This design was run with a modified .lib file in place of the original IHP SG13G2 PDK's. Gate delays, capacitances and power were changed (see the excerpt below), so these are not the results of the original IHP SG13G2. The PDK's .lef, .gds and wire RC files are unchanged.

==> config.mk <==
export PLATFORM = ihp-sg13g2
export DESIGN_NAME = reg_file_cfg
export DESIGN_NICKNAME = d
export VERILOG_FILES = /design/src/rtl/reg_file_cfg.sv
export SDC_FILE = /design/constraint.sdc
export NUM_CORES = 1
export LEC_CHECK = 0
export BUFFER_PORTS_ARGS = -buffer_cell sg13g2_buf_1
export CAP_MARGIN = 10
export CORE_MARGIN = 22
export CORE_UTILIZATION = 60
export CTS_CLUSTER_SIZE = 4
export DETAILED_ROUTE_END_ITERATION = 10
export LIB_FILES = /design/modified/sg13g2_stdcell_typ_1p20V_25C.lib
export PLACE_DENSITY = 0.89
export SKIP_CTS_REPAIR_TIMING = 1
export SLEW_MARGIN = 15
export SYNTH_ARGS = -nofsm -noshare
export SYNTH_HDL_FRONTEND = slang
export SYNTH_SLANG_ARGS = --single-unit
==> constraint.sdc <==
create_clock -name CLK -period 1.53 [get_ports CLK]
set_input_delay 0.0765 -clock CLK [delete_from_list [all_inputs] [get_ports CLK]]
set_output_delay 0.0765 -clock CLK [all_outputs]
set_load 0.01 [all_outputs]
==> src/rtl/reg_file_cfg.sv <==
// ============================================================================
// Module      : reg_file_cfg
// Description : Parametrised configuration register file. Per-entry reset
//               image, byte-strobed writes, 1- or 2-cycle read pipeline,
//               out-of-range address flagging and a write-lock entry that
//               protects the exported entries. The first NUM_EXPORT entries
//               are exported flat on REG_EXPORT (entry 0 in the LSBs).
//               Optional feature macro: REG_FILE_PARITY_EN (adds a stored
//               even-parity bit per entry and the Par_Err output).
// Revision    : 1.0 - initial release
// ============================================================================
`default_nettype none

module reg_file_cfg #(
    parameter int                      DATA_W     = 8,
    parameter int                      DEPTH      = 16,
    parameter int                      ADDR_W     = 4,
    parameter int                      RD_LAT     = 1,
    parameter int                      NUM_EXPORT = 4,
    parameter int                      LOCK_IDX   = 15,
    parameter logic [DEPTH*DATA_W-1:0] RST_VALS   = 128'h0000_0000_0000_0000_0000_0000_0823_0000
) (
    input  logic                         CLK,
    input  logic                         rst,
    input  logic                         WrEN,
    input  logic                         RdEN,
    input  logic [DATA_W-1:0]            WrData,
    input  logic [DATA_W/8-1:0]          WrStrb,
    input  logic [ADDR_W-1:0]            Address,
    output logic [DATA_W-1:0]            Rd_Data,
    output logic                         Rd_Data_VLD,
    output logic                         Addr_Err,
`ifdef REG_FILE_PARITY_EN
    output logic                         Par_Err,
`endif
    output logic [NUM_EXPORT*DATA_W-1:0] REG_EXPORT
);

    localparam int                c_NB    = DATA_W / 8;
    // Comparisons are done one bit wider so DEPTH == 2**ADDR_W is representable
    localparam logic [ADDR_W:0]   c_DEPTH = (ADDR_W+1)'(DEPTH);
    localparam logic [ADDR_W:0]   c_NEXP  = (ADDR_W+1)'(NUM_EXPORT);
    localparam logic [ADDR_W-1:0] c_LOCK  = ADDR_W'(LOCK_IDX);

    logic [DATA_W-1:0] r_mem_q [DEPTH];
    logic [DATA_W-1:0] w_mem_d [DEPTH];

    logic              w_in_range;
    logic              w_lock_tgt;
    logic              w_wr_ok;
    logic              w_rd_req;
    logic [DATA_W-1:0] w_rd_word;

    logic              r_s1_vld_q,  w_s1_vld_d;
    logic [DATA_W-1:0] r_s1_data_q, w_s1_data_d;
    logic              r_s1_err_q,  w_s1_err_d;
    logic              r_wr_err_q,  w_wr_err_d;
    logic              w_rd_err_out;

    assign w_in_range = ({1'b0, Address} < c_DEPTH);
    // The lock entry stays writable even if it were placed inside the export range
    assign w_lock_tgt = ({1'b0, Address} < c_NEXP) && (Address != c_LOCK);
    assign w_wr_ok    = WrEN && w_in_range && !(r_mem_q[LOCK_IDX][0] && w_lock_tgt);
    assign w_rd_req   = RdEN && !WrEN;

    // Next array contents: merge strobed bytes into the addressed entry
    always_comb begin
        w_mem_d = r_mem_q;
        for (int i = 0; i < DEPTH; i++) begin
            if (w_wr_ok && (Address == ADDR_W'(i))) begin
                for (int k = 0; k < c_NB; k++) begin
                    if (WrStrb[k]) begin
                        w_mem_d[i][8*k +: 8] = WrData[8*k +: 8];
                    end
                end
            end
        end
    end

    // Read mux of the current array contents (zero when out of range)
    always_comb begin
        w_rd_word = '0;
        for (int i = 0; i < DEPTH; i++) begin
            if (Address == ADDR_W'(i)) begin
                w_rd_word = r_mem_q[i];
            end
        end
    end

    // First read stage next-state; data holds between reads
    always_comb begin
        w_s1_vld_d  = w_rd_req;
        w_s1_data_d = r_s1_data_q;
        if (w_rd_req) begin
            w_s1_data_d = w_in_range ? w_rd_word : '0;
        end
        w_s1_err_d  = w_rd_req && !w_in_range;
        w_wr_err_d  = WrEN && !w_in_range;
    end

    // Array and first read stage registers with synchronous reset
    always_ff @(posedge CLK) begin
        if (rst) begin
            for (int i = 0; i < DEPTH; i++) begin
                r_mem_q[i] <= RST_VALS[i*DATA_W +: DATA_W];
            end
            r_s1_vld_q  <= 1'b0;
            r_s1_data_q <= '0;
            r_s1_err_q  <= 1'b0;
            r_wr_err_q  <= 1'b0;
        end else begin
            r_mem_q     <= w_mem_d;
            r_s1_vld_q  <= w_s1_vld_d;
            r_s1_data_q <= w_s1_data_d;
            r_s1_err_q  <= w_s1_err_d;
            r_wr_err_q  <= w_wr_err_d;
        end
    end

`ifdef REG_FILE_PARITY_EN
    logic [DEPTH-1:0] r_par_q, w_par_d;
    logic             w_rd_par_err;
    logic             r_s1_perr_q, w_s1_perr_d;
    logic             w_perr_out;

    // Parity is only recomputed for the entry actually written, so a stored
    // mismatch survives until that entry is rewritten
    always_comb begin
        w_par_d = r_par_q;
        for (int i = 0; i < DEPTH; i++) begin
            if (w_wr_ok && (Address == ADDR_W'(i))) begin
                w_par_d[i] = ^w_mem_d[i];
            end
        end
    end

    // Compare stored parity of the addressed entry against its data
    always_comb begin
        w_rd_par_err = 1'b0;
        for (int i = 0; i < DEPTH; i++) begin
            if (Address == ADDR_W'(i)) begin
                w_rd_par_err = (^r_mem_q[i]) != r_par_q[i];
            end
        end
        w_s1_perr_d = w_rd_req && w_in_range && w_rd_par_err;
    end

    // Parity storage and first-stage parity flag
    always_ff @(posedge CLK) begin
        if (rst) begin
            for (int i = 0; i < DEPTH; i++) begin
                r_par_q[i] <= ^RST_VALS[i*DATA_W +: DATA_W];
            end
            r_s1_perr_q <= 1'b0;
        end else begin
            r_par_q     <= w_par_d;
            r_s1_perr_q <= w_s1_perr_d;
        end
    end

    assign Par_Err = w_perr_out;
`endif

    generate
        if (RD_LAT == 2) begin : g_lat2
            logic              r_s2_vld_q;
            logic [DATA_W-1:0] r_s2_data_q, w_s2_data_d;
            logic              r_s2_err_q;

            // Second stage only reloads data when a read leaves stage one
            always_comb begin
                w_s2_data_d = r_s1_vld_q ? r_s1_data_q : r_s2_data_q;
            end

            // Second read stage registers
            always_ff @(posedge CLK) begin
                if (rst) begin
                    r_s2_vld_q  <= 1'b0;
                    r_s2_data_q <= '0;
                    r_s2_err_q  <= 1'b0;
                end else begin
                    r_s2_vld_q  <= r_s1_vld_q;
                    r_s2_data_q <= w_s2_data_d;
                    r_s2_err_q  <= r_s1_err_q;
                end
            end

`ifdef REG_FILE_PARITY_EN
            logic r_s2_perr_q;
            // Parity flag follows the read through the second stage
            always_ff @(posedge CLK) begin
                if (rst) begin
                    r_s2_perr_q <= 1'b0;
                end else begin
                    r_s2_perr_q <= r_s1_perr_q;
                end
            end
            assign w_perr_out = r_s2_perr_q;
`endif
            assign Rd_Data      = r_s2_data_q;
            assign Rd_Data_VLD  = r_s2_vld_q;
            assign w_rd_err_out = r_s2_err_q;
        end else begin : g_lat1
`ifdef REG_FILE_PARITY_EN
            assign w_perr_out = r_s1_perr_q;
`endif
            assign Rd_Data      = r_s1_data_q;
            assign Rd_Data_VLD  = r_s1_vld_q;
            assign w_rd_err_out = r_s1_err_q;
        end
    endgenerate

    // Read errors are aligned with their VLD; write errors appear the cycle after
    assign Addr_Err = w_rd_err_out | r_wr_err_q;

    generate
        for (genvar g = 0; g < NUM_EXPORT; g++) begin : g_export
            assign REG_EXPORT[g*DATA_W +: DATA_W] = r_mem_q[g];
        end
    endgenerate

endmodule

`default_nettype wire

==> ihp-sg13g2_excerpts/config.mk <==
# From ihp-sg13g2/config.mk (excerpt)
# A value set with ?= is a default, which the design's own settings replace.
export DONT_USE_CELLS += \
sg13g2_lgcp_1 \
sg13g2_sighold \
sg13g2_slgcp_1 \
sg13g2_dfrbp_2
export MIN_ROUTING_LAYER    ?= Metal2
export MAX_ROUTING_LAYER    ?= Metal5
==> ihp-sg13g2_excerpts/tech.lef <==
# From ihp-sg13g2/lef/sg13g2_tech.lef (excerpt)
LAYER Metal1
  TYPE ROUTING ;
  DIRECTION HORIZONTAL ;
  PITCH 0.42 ;
  WIDTH 0.16 ;
END Metal1
LAYER Metal2
  TYPE ROUTING ;
  DIRECTION VERTICAL ;
  PITCH 0.48 ;
  WIDTH 0.20 ;
END Metal2
LAYER Metal3
  TYPE ROUTING ;
  DIRECTION HORIZONTAL ;
  PITCH 0.42 ;
  WIDTH 0.20 ;
END Metal3
LAYER Metal4
  TYPE ROUTING ;
  DIRECTION VERTICAL ;
  PITCH 0.48 ;
  WIDTH 0.20 ;
END Metal4
LAYER Metal5
  TYPE ROUTING ;
  DIRECTION HORIZONTAL ;
  PITCH 0.42 ;
  WIDTH 0.20 ;
END Metal5
# From ihp-sg13g2/lef/sg13g2_stdcell.lef (excerpt)
SITE CoreSite
  CLASS CORE ;
  SIZE 0.48 BY 3.78 ;
END CoreSite
==> ihp-sg13g2_excerpts/setRC.tcl <==
# From ihp-sg13g2/setRC.tcl (excerpt)
# Resistance in kohm and capacitance in pF, per um of wire. Final timing uses extracted values instead.
set_layer_rc -layer Metal2 -resistance 2.53519E-03 -capacitance 1.69121E-04
set_layer_rc -layer Metal3 -resistance 1.54329E-03 -capacitance 1.82832E-04
set_layer_rc -layer Metal4 -resistance 6.31424E-04 -capacitance 1.66454E-04
set_layer_rc -layer Metal5 -resistance 6.84051E-04 -capacitance 8.57431E-05
set_wire_rc -signal -resistance 2.07259E-03 -capacitance 1.73072E-04
set_wire_rc -clock -resistance 2.48603E-03 -capacitance 1.44812E-04
==> ihp-sg13g2_excerpts/modified/cells.lib <==
/* Modified .lib (not the original IHP SG13G2 values) */
/* Excerpt of the modified library that the flow read. Cells: for some kinds of gate, the type with
   the most instances after synthesis. It also covers part of the worst setup path after synthesis.
   Delay tables are given for some arcs of that path, cut to the rows and columns near its slews and
   loads. Of an arc's conditions, only those that set its delay on the path are kept. Further tables
   are examples, with their first few index points only. Other cells, attributes and tables are
   omitted. */
/* /design/modified/sg13g2_stdcell_typ_1p20V_25C.lib (modified) */
library (sg13g2_stdcell_typ_1p20V_25C) {
  delay_model : table_lookup;
  capacitive_load_unit (1,pf);
  leakage_power_unit : "1pW";
  time_unit : "1ns";
  voltage_unit : "1V";
  input_threshold_pct_fall : 50;
  input_threshold_pct_rise : 50;
  nom_voltage : 1.2;
  output_threshold_pct_fall : 50;
  output_threshold_pct_rise : 50;
  slew_lower_threshold_pct_fall : 20;
  slew_lower_threshold_pct_rise : 20;
  slew_upper_threshold_pct_fall : 80;
  slew_upper_threshold_pct_rise : 80;
  power_lut_template (POWER_7x7ds1) {
    variable_1 : input_transition_time;
    variable_2 : total_output_net_capacitance;
  }
  lu_table_template (TIMING_DELAY_7x7ds1) {
    variable_1 : input_net_transition;
    variable_2 : total_output_net_capacitance;
  }
  power_lut_template (passive_POWER_7x1ds1) {
    variable_1 : input_transition_time;
  }
  cell (sg13g2_a21oi_1) {
    area : 9.072;
    cell_leakage_power : 156.833;
    pin (Y) {
      direction : "output";
      function : "!((A1*A2)+B1)";
      timing () {
        related_pin : "A1";
        timing_sense : negative_unate;
        timing_type : combinational;
        cell_rise (TIMING_DELAY_7x7ds1) {
          index_1 ("0.0186, 0.0966");
          index_2 ("0.001, 0.0234");
          values ( \
            "0.0389355, 0.148323", \
            "0.0602977, 0.175264" \
          );
        }
      }
      internal_power () {
        related_pin : "B1";
        rise_power (POWER_7x7ds1) {
          index_1 ("0.0186, 0.0966, 0.174");
          index_2 ("0.001, 0.0234");
          values ( \
            "0.0014772, 0.00177194", \
            "0.00143805, 0.00160801", \
            "0.00153949, 0.00155758" \
          );
        }
      }
    }
    pin (A1) {
      direction : "input";
      capacitance : 0.00352629;
    }
    pin (A2) {
      direction : "input";
      capacitance : 0.0035679;
    }
    pin (B1) {
      direction : "input";
      capacitance : 0.0033676;
    }
  }
  cell (sg13g2_and2_1) {
    area : 9.072;
    cell_leakage_power : 218.8;
    pin (X) {
      direction : "output";
      function : "(A*B)";
      timing () {
        related_pin : "A";
        timing_sense : positive_unate;
        timing_type : combinational;
        cell_rise (TIMING_DELAY_7x7ds1) {
          index_1 ("0.0186, 0.0966, 0.174");
          index_2 ("0.001, 0.0234");
          values ( \
            "0.08022, 0.163449", \
            "0.11917, 0.203576", \
            "0.144729, 0.230136" \
          );
        }
      }
    }
    pin (A) {
      direction : "input";
      capacitance : 0.0031782;
    }
    pin (B) {
      direction : "input";
      capacitance : 0.00317015;
    }
  }
  cell (sg13g2_buf_1) {
    area : 7.2576;
    cell_leakage_power : 204.086;
    pin (X) {
      direction : "output";
      function : "A";
      timing () {
        related_pin : "A";
        timing_sense : positive_unate;
        timing_type : combinational;
        cell_rise (TIMING_DELAY_7x7ds1) {
          index_1 ("0.0186, 0.0966");
          index_2 ("0.001, 0.0234");
          values ( \
            "0.0392637, 0.0910989", \
            "0.0655497, 0.11789" \
          );
        }
      }
    }
    pin (A) {
      direction : "input";
      capacitance : 0.00217285;
    }
  }
  cell (sg13g2_dfrbpq_1) {
    area : 48.9888;
    cell_leakage_power : 495.201;
    pin (Q) {
      direction : "output";
      function : "IQ";
      timing () {
        related_pin : "CLK";
        timing_sense : non_unate;
        timing_type : rising_edge;
        cell_fall (TIMING_DELAY_7x7ds1) {
          index_1 ("0.0186, 0.0966, 0.174");
          index_2 ("0.001, 0.0234");
          values ( \
            "0.188228, 0.255124", \
            "0.234111, 0.301161", \
            "0.264956, 0.331971" \
          );
        }
      }
    }
    pin (CLK) {
      direction : "input";
      capacitance : 0.00299125;
      internal_power () {
        rise_power (passive_POWER_7x1ds1) {
          index_1 ("0.0186, 0.0966");
          values ( \
            "0.00751182, 0.00724914" \
          );
        }
      }
    }
    pin (D) {
      direction : "input";
      capacitance : 0.00153319;
    }
    pin (RESET_B) {
      direction : "input";
      capacitance : 0.00549359;
    }
    ff (IQ,IQN) {
      clear : "RESET_B'";
      clocked_on : "CLK";
      next_state : "D";
    }
  }
  cell (sg13g2_inv_1) {
    area : 5.4432;
    cell_leakage_power : 91.3546;
    pin (Y) {
      direction : "output";
      function : "!(A)";
      timing () {
        related_pin : "A";
        timing_sense : negative_unate;
        timing_type : combinational;
        cell_rise (TIMING_DELAY_7x7ds1) {
          index_1 ("0.0186, 0.0966, 0.174");
          index_2 ("0.001, 0.0234");
          values ( \
            "0.0250889, 0.103574", \
            "0.0485967, 0.155402", \
            "0.0603403, 0.196457" \
          );
        }
      }
    }
    pin (A) {
      direction : "input";
      capacitance : 0.00418648;
    }
  }
  cell (sg13g2_mux2_1) {
    area : 18.144;
    cell_leakage_power : 428.63;
    pin (X) {
      direction : "output";
      function : "(!S*A0)+(S*A1)";
      timing () {
        related_pin : "S";
        timing_sense : positive_unate;
        timing_type : combinational;
        when : "(!A0 * A1)";
        cell_fall (TIMING_DELAY_7x7ds1) {
          index_1 ("0.174, 0.3294");
          index_2 ("0.001, 0.0234, 0.039");
          values ( \
            "0.196039, 0.278322, 0.323049", \
            "0.237194, 0.323601, 0.368585" \
          );
        }
      }
    }
    pin (A0) {
      direction : "input";
      capacitance : 0.00336447;
    }
    pin (A1) {
      direction : "input";
      capacitance : 0.00349038;
    }
    pin (S) {
      direction : "input";
      capacitance : 0.00611088;
    }
  }
  cell (sg13g2_nand2_1) {
    area : 7.2576;
    cell_leakage_power : 135.68;
    pin (Y) {
      direction : "output";
      function : "!(A*B)";
      internal_power () {
        related_pin : "B";
        rise_power (POWER_7x7ds1) {
          index_1 ("0.0186, 0.0966, 0.174");
          index_2 ("0.001, 0.0234");
          values ( \
            "0.00141943, 0.00152679", \
            "0.00130842, 0.00142773", \
            "0.00139308, 0.00138286" \
          );
        }
      }
    }
    pin (A) {
      direction : "input";
      capacitance : 0.00354969;
    }
    pin (B) {
      direction : "input";
      capacitance : 0.00366309;
    }
  }
  cell (sg13g2_nand2_2) {
    area : 10.8864;
    pin (Y) {
      direction : "output";
      function : "!(A*B)";
      timing () {
        related_pin : "B";
        timing_sense : negative_unate;
        timing_type : combinational;
        cell_fall (TIMING_DELAY_7x7ds1) {
          index_1 ("0.174, 0.3294, 0.6408");
          index_2 ("0.001, 0.0468");
          values ( \
            "0.0990168, 0.282384", \
            "0.122413, 0.354901", \
            "0.152809, 0.468272" \
          );
        }
      }
    }
    pin (A) {
      direction : "input";
      capacitance : 0.00687769;
    }
    pin (B) {
      direction : "input";
      capacitance : 0.00702715;
    }
  }
  cell (sg13g2_nor2_1) {
    area : 7.2576;
    cell_leakage_power : 82.0943;
    pin (Y) {
      direction : "output";
      function : "!(A+B)";
    }
    pin (A) {
      direction : "input";
      capacitance : 0.00380085;
    }
    pin (B) {
      direction : "input";
      capacitance : 0.00364882;
    }
  }
  cell (sg13g2_nor4_2) {
    area : 21.7728;
    pin (Y) {
      direction : "output";
      function : "!(A+B+C+D)";
      timing () {
        related_pin : "A";
        timing_sense : negative_unate;
        timing_type : combinational;
        cell_rise (TIMING_DELAY_7x7ds1) {
          index_1 ("0.0186, 0.0966");
          index_2 ("0.001, 0.0468");
          values ( \
            "0.115652, 0.401559", \
            "0.142126, 0.428605" \
          );
        }
      }
    }
    pin (A) {
      direction : "input";
      capacitance : 0.0071986;
    }
    pin (B) {
      direction : "input";
      capacitance : 0.00714645;
    }
    pin (C) {
      direction : "input";
      capacitance : 0.00709007;
    }
    pin (D) {
      direction : "input";
      capacitance : 0.00691746;
    }
  }
  cell (sg13g2_o21ai_1) {
    area : 9.072;
    cell_leakage_power : 126.64;
    pin (Y) {
      direction : "output";
      function : "!((A1+A2)*B1)";
      timing () {
        related_pin : "A1";
        timing_sense : negative_unate;
        timing_type : combinational;
        cell_rise (TIMING_DELAY_7x7ds1) {
          index_1 ("0.0186, 0.0966, 0.174");
          index_2 ("0.001, 0.0234");
          values ( \
            "0.0581521, 0.194555", \
            "0.082953, 0.222748", \
            "0.0990791, 0.246876" \
          );
        }
      }
    }
    pin (A1) {
      direction : "input";
      capacitance : 0.00330412;
    }
    pin (A2) {
      direction : "input";
      capacitance : 0.00327379;
    }
    pin (B1) {
      direction : "input";
      capacitance : 0.00314544;
    }
  }
  cell (sg13g2_or2_1) {
    area : 9.072;
    cell_leakage_power : 114.895;
    pin (X) {
      direction : "output";
      function : "(A+B)";
      timing () {
        related_pin : "B";
        timing_sense : positive_unate;
        timing_type : combinational;
        cell_fall (TIMING_DELAY_7x7ds1) {
          index_1 ("0.0186, 0.0966");
          index_2 ("0.001, 0.0234");
          values ( \
            "0.117842, 0.206589", \
            "0.161628, 0.251561" \
          );
        }
      }
    }
    pin (A) {
      direction : "input";
      capacitance : 0.00303656;
    }
    pin (B) {
      direction : "input";
      capacitance : 0.00282546;
    }
  }
  cell (sg13g2_tiehi) {
    area : 7.2576;
    cell_leakage_power : 80.1312;
    pin (L_HI) {
      direction : "output";
      function : "1";
    }
  }
}
(results with the modified .lib)
After elaboration in Yosys (flattened, before gate mapping)
Index checks and enable logic that the tools add are counted.

cells by class
  order comparisons = 1
  equal/unequal tests = 16
  multiplexer cells = 16
  reductions and logical operators = 39

operator list
  operator                                                               count
  8-bit 2-to-1 mux                                                       16
  4-bit equality test, second input constant                             8
  2-bit AND reduction                                                    16
  1-bit logical AND                                                      20
  4-bit by 3-bit equality test with 1-bit output, second input constant  4
  4-bit by 2-bit equality test with 1-bit output, second input constant  2
  4-bit by 1-bit equality test with 1-bit output, second input constant  1
  4-bit logical NOT                                                      1
  4-bit by 3-bit < comparator with 1-bit output, second input constant   1
  4-bit inequality test, second input constant                           1
  1-bit logical NOT                                                      2

word-level totals
  register bits = 137
  word-level logic and storage cells = 90

Longest topological paths before layout
  depth in word-level cells = 17
  gate-level depth with buffers = 9

Least setup slack after synthesis
OpenSTA, ideal clock, no wires.

  path type = register to register
  start point = register r_mem_q[0] (netlist name)
  end point = register r_mem_q, in the netlist REG_EXPORT[16]
  setup time = 0.149 ns
  arrival time = 1.249 ns
  path slack = 0.131 ns
  cell stages (with the launch flop) = 5
  buffers on the path = 0
  period minus slack after synthesis = 1.399 ns
  cells stage by stage = dfrbpq_1 > nor4_2 > nand2_2 > mux2_1 > or2_1

between the ends
  longest elaborated chain between the ends = 5

RTL lines
  what                              RTL line  RTL
  start: declaration                45        logic [DATA_W-1:0] r_mem_q [DEPTH];
  start signal: indexed assignment  105       r_mem_q[i] <= RST_VALS[i*DATA_W +: DATA_W];
  start signal: assignment          112       r_mem_q <= w_mem_d;
  1-bit logical AND                 63        assign w_wr_ok = WrEN && w_in_range && !(r_mem_q[LOCK_IDX][0] && w_lock_tgt);
  1-bit logical NOT                 63
  1-bit logical AND                 63
  1-bit logical AND                 70        if (w_wr_ok && (Address == ADDR_W'(i))) begin
  2-bit AND reduction (no line)     --

Every way passes these cells.
A chain may end at the register's enable or synchronous reset.

Worst setup path in the final report
Same ends and word-level chain as after synthesis.

Cells and area after synthesis, for the excerpt's cell types
instances and area
  library cell                   count  area (um^2)
  nand2_1                        258    1,872.5
  a21oi_1                        139    1,261.0
  dfrbpq_1                       137    6,711.5
  buf_1                          100    725.8
  mux2_1                         23     417.3
  nor2_1                         18     130.6
  o21ai_1                        15     136.1
  inv_1                          15     81.6
  and2_1                         13     117.9
  or2_1                          6      54.4
  nand2_2                        4      43.5
  nor4_2                         1      21.8
  tiehi                          1      7.3
  types not in the excerpt (15)  132    1,410.7
  total                          862    12,992.0

Slew, load and delay along the worst setup path after synthesis
OpenSTA, ideal clock, no wires.

start of the path
  path type = register to register
  launch clock arrival = 0.0000 ns

arcs
  library cell  pins    edges       input transition (ns)  fanout  load capacitance (pF)  arc delay (ns)  output arrival (ns)
  dfrbpq_1      CLK->Q  rise->fall  0.0000                 3       0.0142                 0.2167          0.2167
  nor4_2        A->Y    fall->rise  0.0639                 8       0.0384                 0.3648          0.5816
  nand2_2       B->Y    rise->fall  0.3912                 8       0.0358                 0.3174          0.8989
  mux2_1        S->X    fall->fall  0.2266                 1       0.0028                 0.2165          1.1155
  or2_1         B->X    fall->fall  0.0431                 1       0.0015                 0.1338          1.2493

at the end point
  arrival time = 1.2493 ns
  data required time = 1.3805 ns
  path slack = 0.1313 ns

(results with the modified .lib)
==> key figures <==
Synth
  • Leading area contributor after synthesis: dfrbpq_1
  • Area share of and/or/nand/nor cells after synthesis: roughly 23%
  • Seq/Total Area, Yosys: a little over 50%
  • Fraction of synthesized cell area taken by the top area cell type: 51.7%
  • Main synth FF type: dfrbpq_1
  • Mean Syn Cell Area: roughly 15 sq um
  • Area of the mapped netlist: around 0.013 sq mm
  • Yosys Warn Count: 1
  • XOR/XNOR Fraction of Synth Area: 0%
  • Cells after Synth: between 800 and 900
  • Synth unique cells: 28
  • Combinational family with the most area after synthesis: simple AND/OR/NAND/NOR gates
  • #FFs+latches synth: ~140
  • Ranking of synthesized cells by area: dfrbpq_1 (52%), nand2_1 (14%), a21oi_1 (9.7%)
  • Mux cell area share after synthesis: between 3 and 4%
  • Compound-gate portion of the synthesized area: between 10% and 20%

CTS
  • Worst-path clk slew: ~0.02 ns
  • CTS tree: done
  • Clock root cell: buf_8
  • Depth of the CTS H-tree: 5
  • Worst-skew pair later-pin latency: about 0.28 ns
  • CTS Buf Count: between 40 and 50
  • Clock Sinks: between 100 and 150
  • Clock buffer depth: 3

Power
  • Flop pwr share: ~45%
  • VDD IR max: around 3200 uV
  • Logic gate share of total power: ~5.5%
  • Net Sw Frac: about a quarter
  • LEAKAGE: approximately 600 nW
  • Clock share of power: 49.7%
  • Cell internal pwr: 0.00572 W
  • Sw power: ~0.0018 W
  • Power density over cell area: 466 mW/mm^2

Worst setup path
  • R2R Setup Slk: between 0.1 and 0.15 ns
  • Critical Path RT: ~1.7 ns
  • Critical path class: register to register
  • Startpoint Class: register
  • CP max FO: 8
  • Worst endpoint data arrival time: 1.52 ns
  • CP endpoint kind: register

Cells and area
  • N_diodes: 0
  • Reg area: 0.00671 sq mm
  • Multi-input gate area: 0.00541 sq mm
  • Final core occ: about 76%
  • Share of cells above drive strength 1: under 10%
  • Filler cell count: around 800
  • Nets: between 1,000 and 1,500
  • Area grow syn2layout: 23.5%
  • Layout Cells excl Fill: 1,116

Worst hold path
  • Min-delay worst type: primary input to register

Die
  • Starting density of the core: between 60% and 70%
  • Area of the core: 0.0211 sq mm
  • Die Y: about 190 um
  • Die X: around 190 um
  • # Taps: 0
  • FP Rows: 38
  • IO Count: 59
  • Die ar.: 0.0365 sq mm

Timing
  • RSZ-0062 raised after global routing: no
  • Layout Skew: 0.00688 ns
  • Max-slew violation count: 0
  • Post-layout min period: 1.40 ns
  • Setup TNS Final: 0 ns
  • Max-fanout violation count: 1
  • Max-slew headroom: a little over four fifths
  • Final hold vios: 0
  • Fmax: 0.716 GHz
  • Crit share post-route: approximately 91%
  • Final setup violation count: 0
  • Measured slew at the worst slew-check pin: between 0.3 and 0.4 ns

Detailed routing
  • Drt pass-1 iters: 5
  • Vias per inst: between 6 and 7
  • Residual DRC: 0
  • Antenna viol nets, final: 0
  • WL/cell: ~33 um
  • DR vias: ~7,600
  • Drt total wl: between 30,000 and 40,000 um
  • DR iter-0 viols: ~850

GRT
  • Grt ovf: 0
  • Vias in the first global route: roughly 7,200
  • Initial antenna violation count: 0
  • Largest net degree at the start of global routing: 17
  • Global-route wire length before repair: roughly 55,000 um
  • Tot GR Track Use: between 10% and 20%

Status
  • Outcome: finished, violations left
  • Violated checks: fanout limit

Place
  • Inst Count DP: about 1,100
  • Gpl congestion: ~0.62
  • Port Buf Inserts: 57
  • Post-DP HPWL: 25,200 um

Run
  • Max_cap viols: 0
==> final timing paths <==
path / start / to / cells past startpoint
min: WrData[7] / r_mem_q[71]$_SDFFE_PP0P_ / 3
min reg2reg: r_mem_q[28]$_SDFFE_PP0P_ / r_mem_q[28]$_SDFFE_PP0P_ / 2
max: r_mem_q[0]$_SDFFE_PP0P_ / REG_EXPORT[16]$_SDFFE_PP1P_ / 5
max reg2reg: r_mem_q[0]$_SDFFE_PP0P_ / REG_EXPORT[16]$_SDFFE_PP1P_ / 5
==> worst max-delay path: stages, from the launching register on <==
cell	delay, ns
dfrbpq_1	0.26
nor4_2	0.16
buf_2	0.16
nand2_2	0.26
mux2_1	0.25
or2_1	0.16
==> metrics by stage <==
step / setup WS [ns] / power [W] / cell area, sq um / hold WS [ns]
after CTS: 0.166 / 0.00742 / 16100 / 0.000374
after floorplan: 0.131 / 0.00361 / 14000 / 0.281
after global placement: 0.123 / 0.00373 / 14400 / 0.282
after detailed placement: 0.0827 / 0.00374 / 14400 / 0.295
final: 0.133 / 0.00748 / 16100 / 0.0129
after global routing: 0.114 / 0.00763 / 16100 / 0.0267
==> kinds of logic after synthesis <==
group                  Yosys count
AO/OA/AOI/OAI                  199
buffers and inverters          120
flip-flops                     137
multiplexers                    24
other                            2
AND/OR/NAND/NOR                380
==> per-layer routing <==
layer   GRT usage (%)  vias to the layer above  routed length [um]
Metal1              -                     3333                   -
Metal2           34.4                     3467               16700
Metal3           18.5                      707               14400
Metal4           3.19                       49                5420
Metal5          0.231                        -                 341
==> final cells by class <==
class | instances | area share, %
flip-flops and latches | 137 | 41.8
multi-input cells | 603 | 33.7
clock buffers | 58 | 10.2
repair buffers | 165 | 7.53
tie cells | 138 | 6.24
inverters | 15 | 0.509
==> power groups by stage <==
stage / clock network (W) / registers, W / logic (W)
after CTS: 0.00368 / 0.00335 / 0.000384
after detailed placement: 0 / 0.00337 / 0.000373
after floorplan: 0 / 0.00336 / 0.000246
after global routing: 0.00385 / 0.00335 / 0.000440
final: 0.00372 / 0.00335 / 0.000412
after global placement: 0 / 0.00337 / 0.000365
==> flip-flops by register name (all words and copies together), names as in the netlist <==
| signal | count |
|---|---|
| r_mem_q | 96 |
| Rd_Data | 8 |
| Rd_Data_VLD | 1 |
| REG_EXPORT | 32 |
==> Yosys cell counts (6+ instances only) <==
| cell | count |
|---|---|
| a21oi_1 | 139 |
| a221oi_1 | 18 |
| a22oi_1 | 25 |
| and2_1 | 13 |
| buf_1 | 100 |
| dfrbpq_1 | 137 |
| inv_1 | 15 |
| mux2_1 | 23 |
| nand2_1 | 258 |
| nand2b_1 | 13 |
| nand3_1 | 27 |
| nor2_1 | 18 |
| nor2_2 | 8 |
| nor2b_1 | 16 |
| nor3_1 | 6 |
| o21ai_1 | 15 |
| or2_1 | 6 |
==> placed cells by master, fill, tap and decap left out <==
master and instances:
dfrbpq_1 137, o21ai_1 15, or2_1 6, tiehi 137, mux4_1 1, and2_1 13
buf_2 6, nor3_1 6, nand3_1 27, nor4_1 3, a21oi_1 139, tielo 1
buf_8 33, and3_1 1, buf_4 9, nor4_2 1, nand4_1 5, buf_16 16
a21o_1 2, inv_1 15, a221oi_1 18, nand2_1 258, nand2b_1 13, nor2b_2 1
buf_1 159, a22oi_1 25, nor2_2 8, nor2_1 18, nand2_2 4, nor2b_1 16
mux2_1 23
Power figures use the tool's default switching activity.
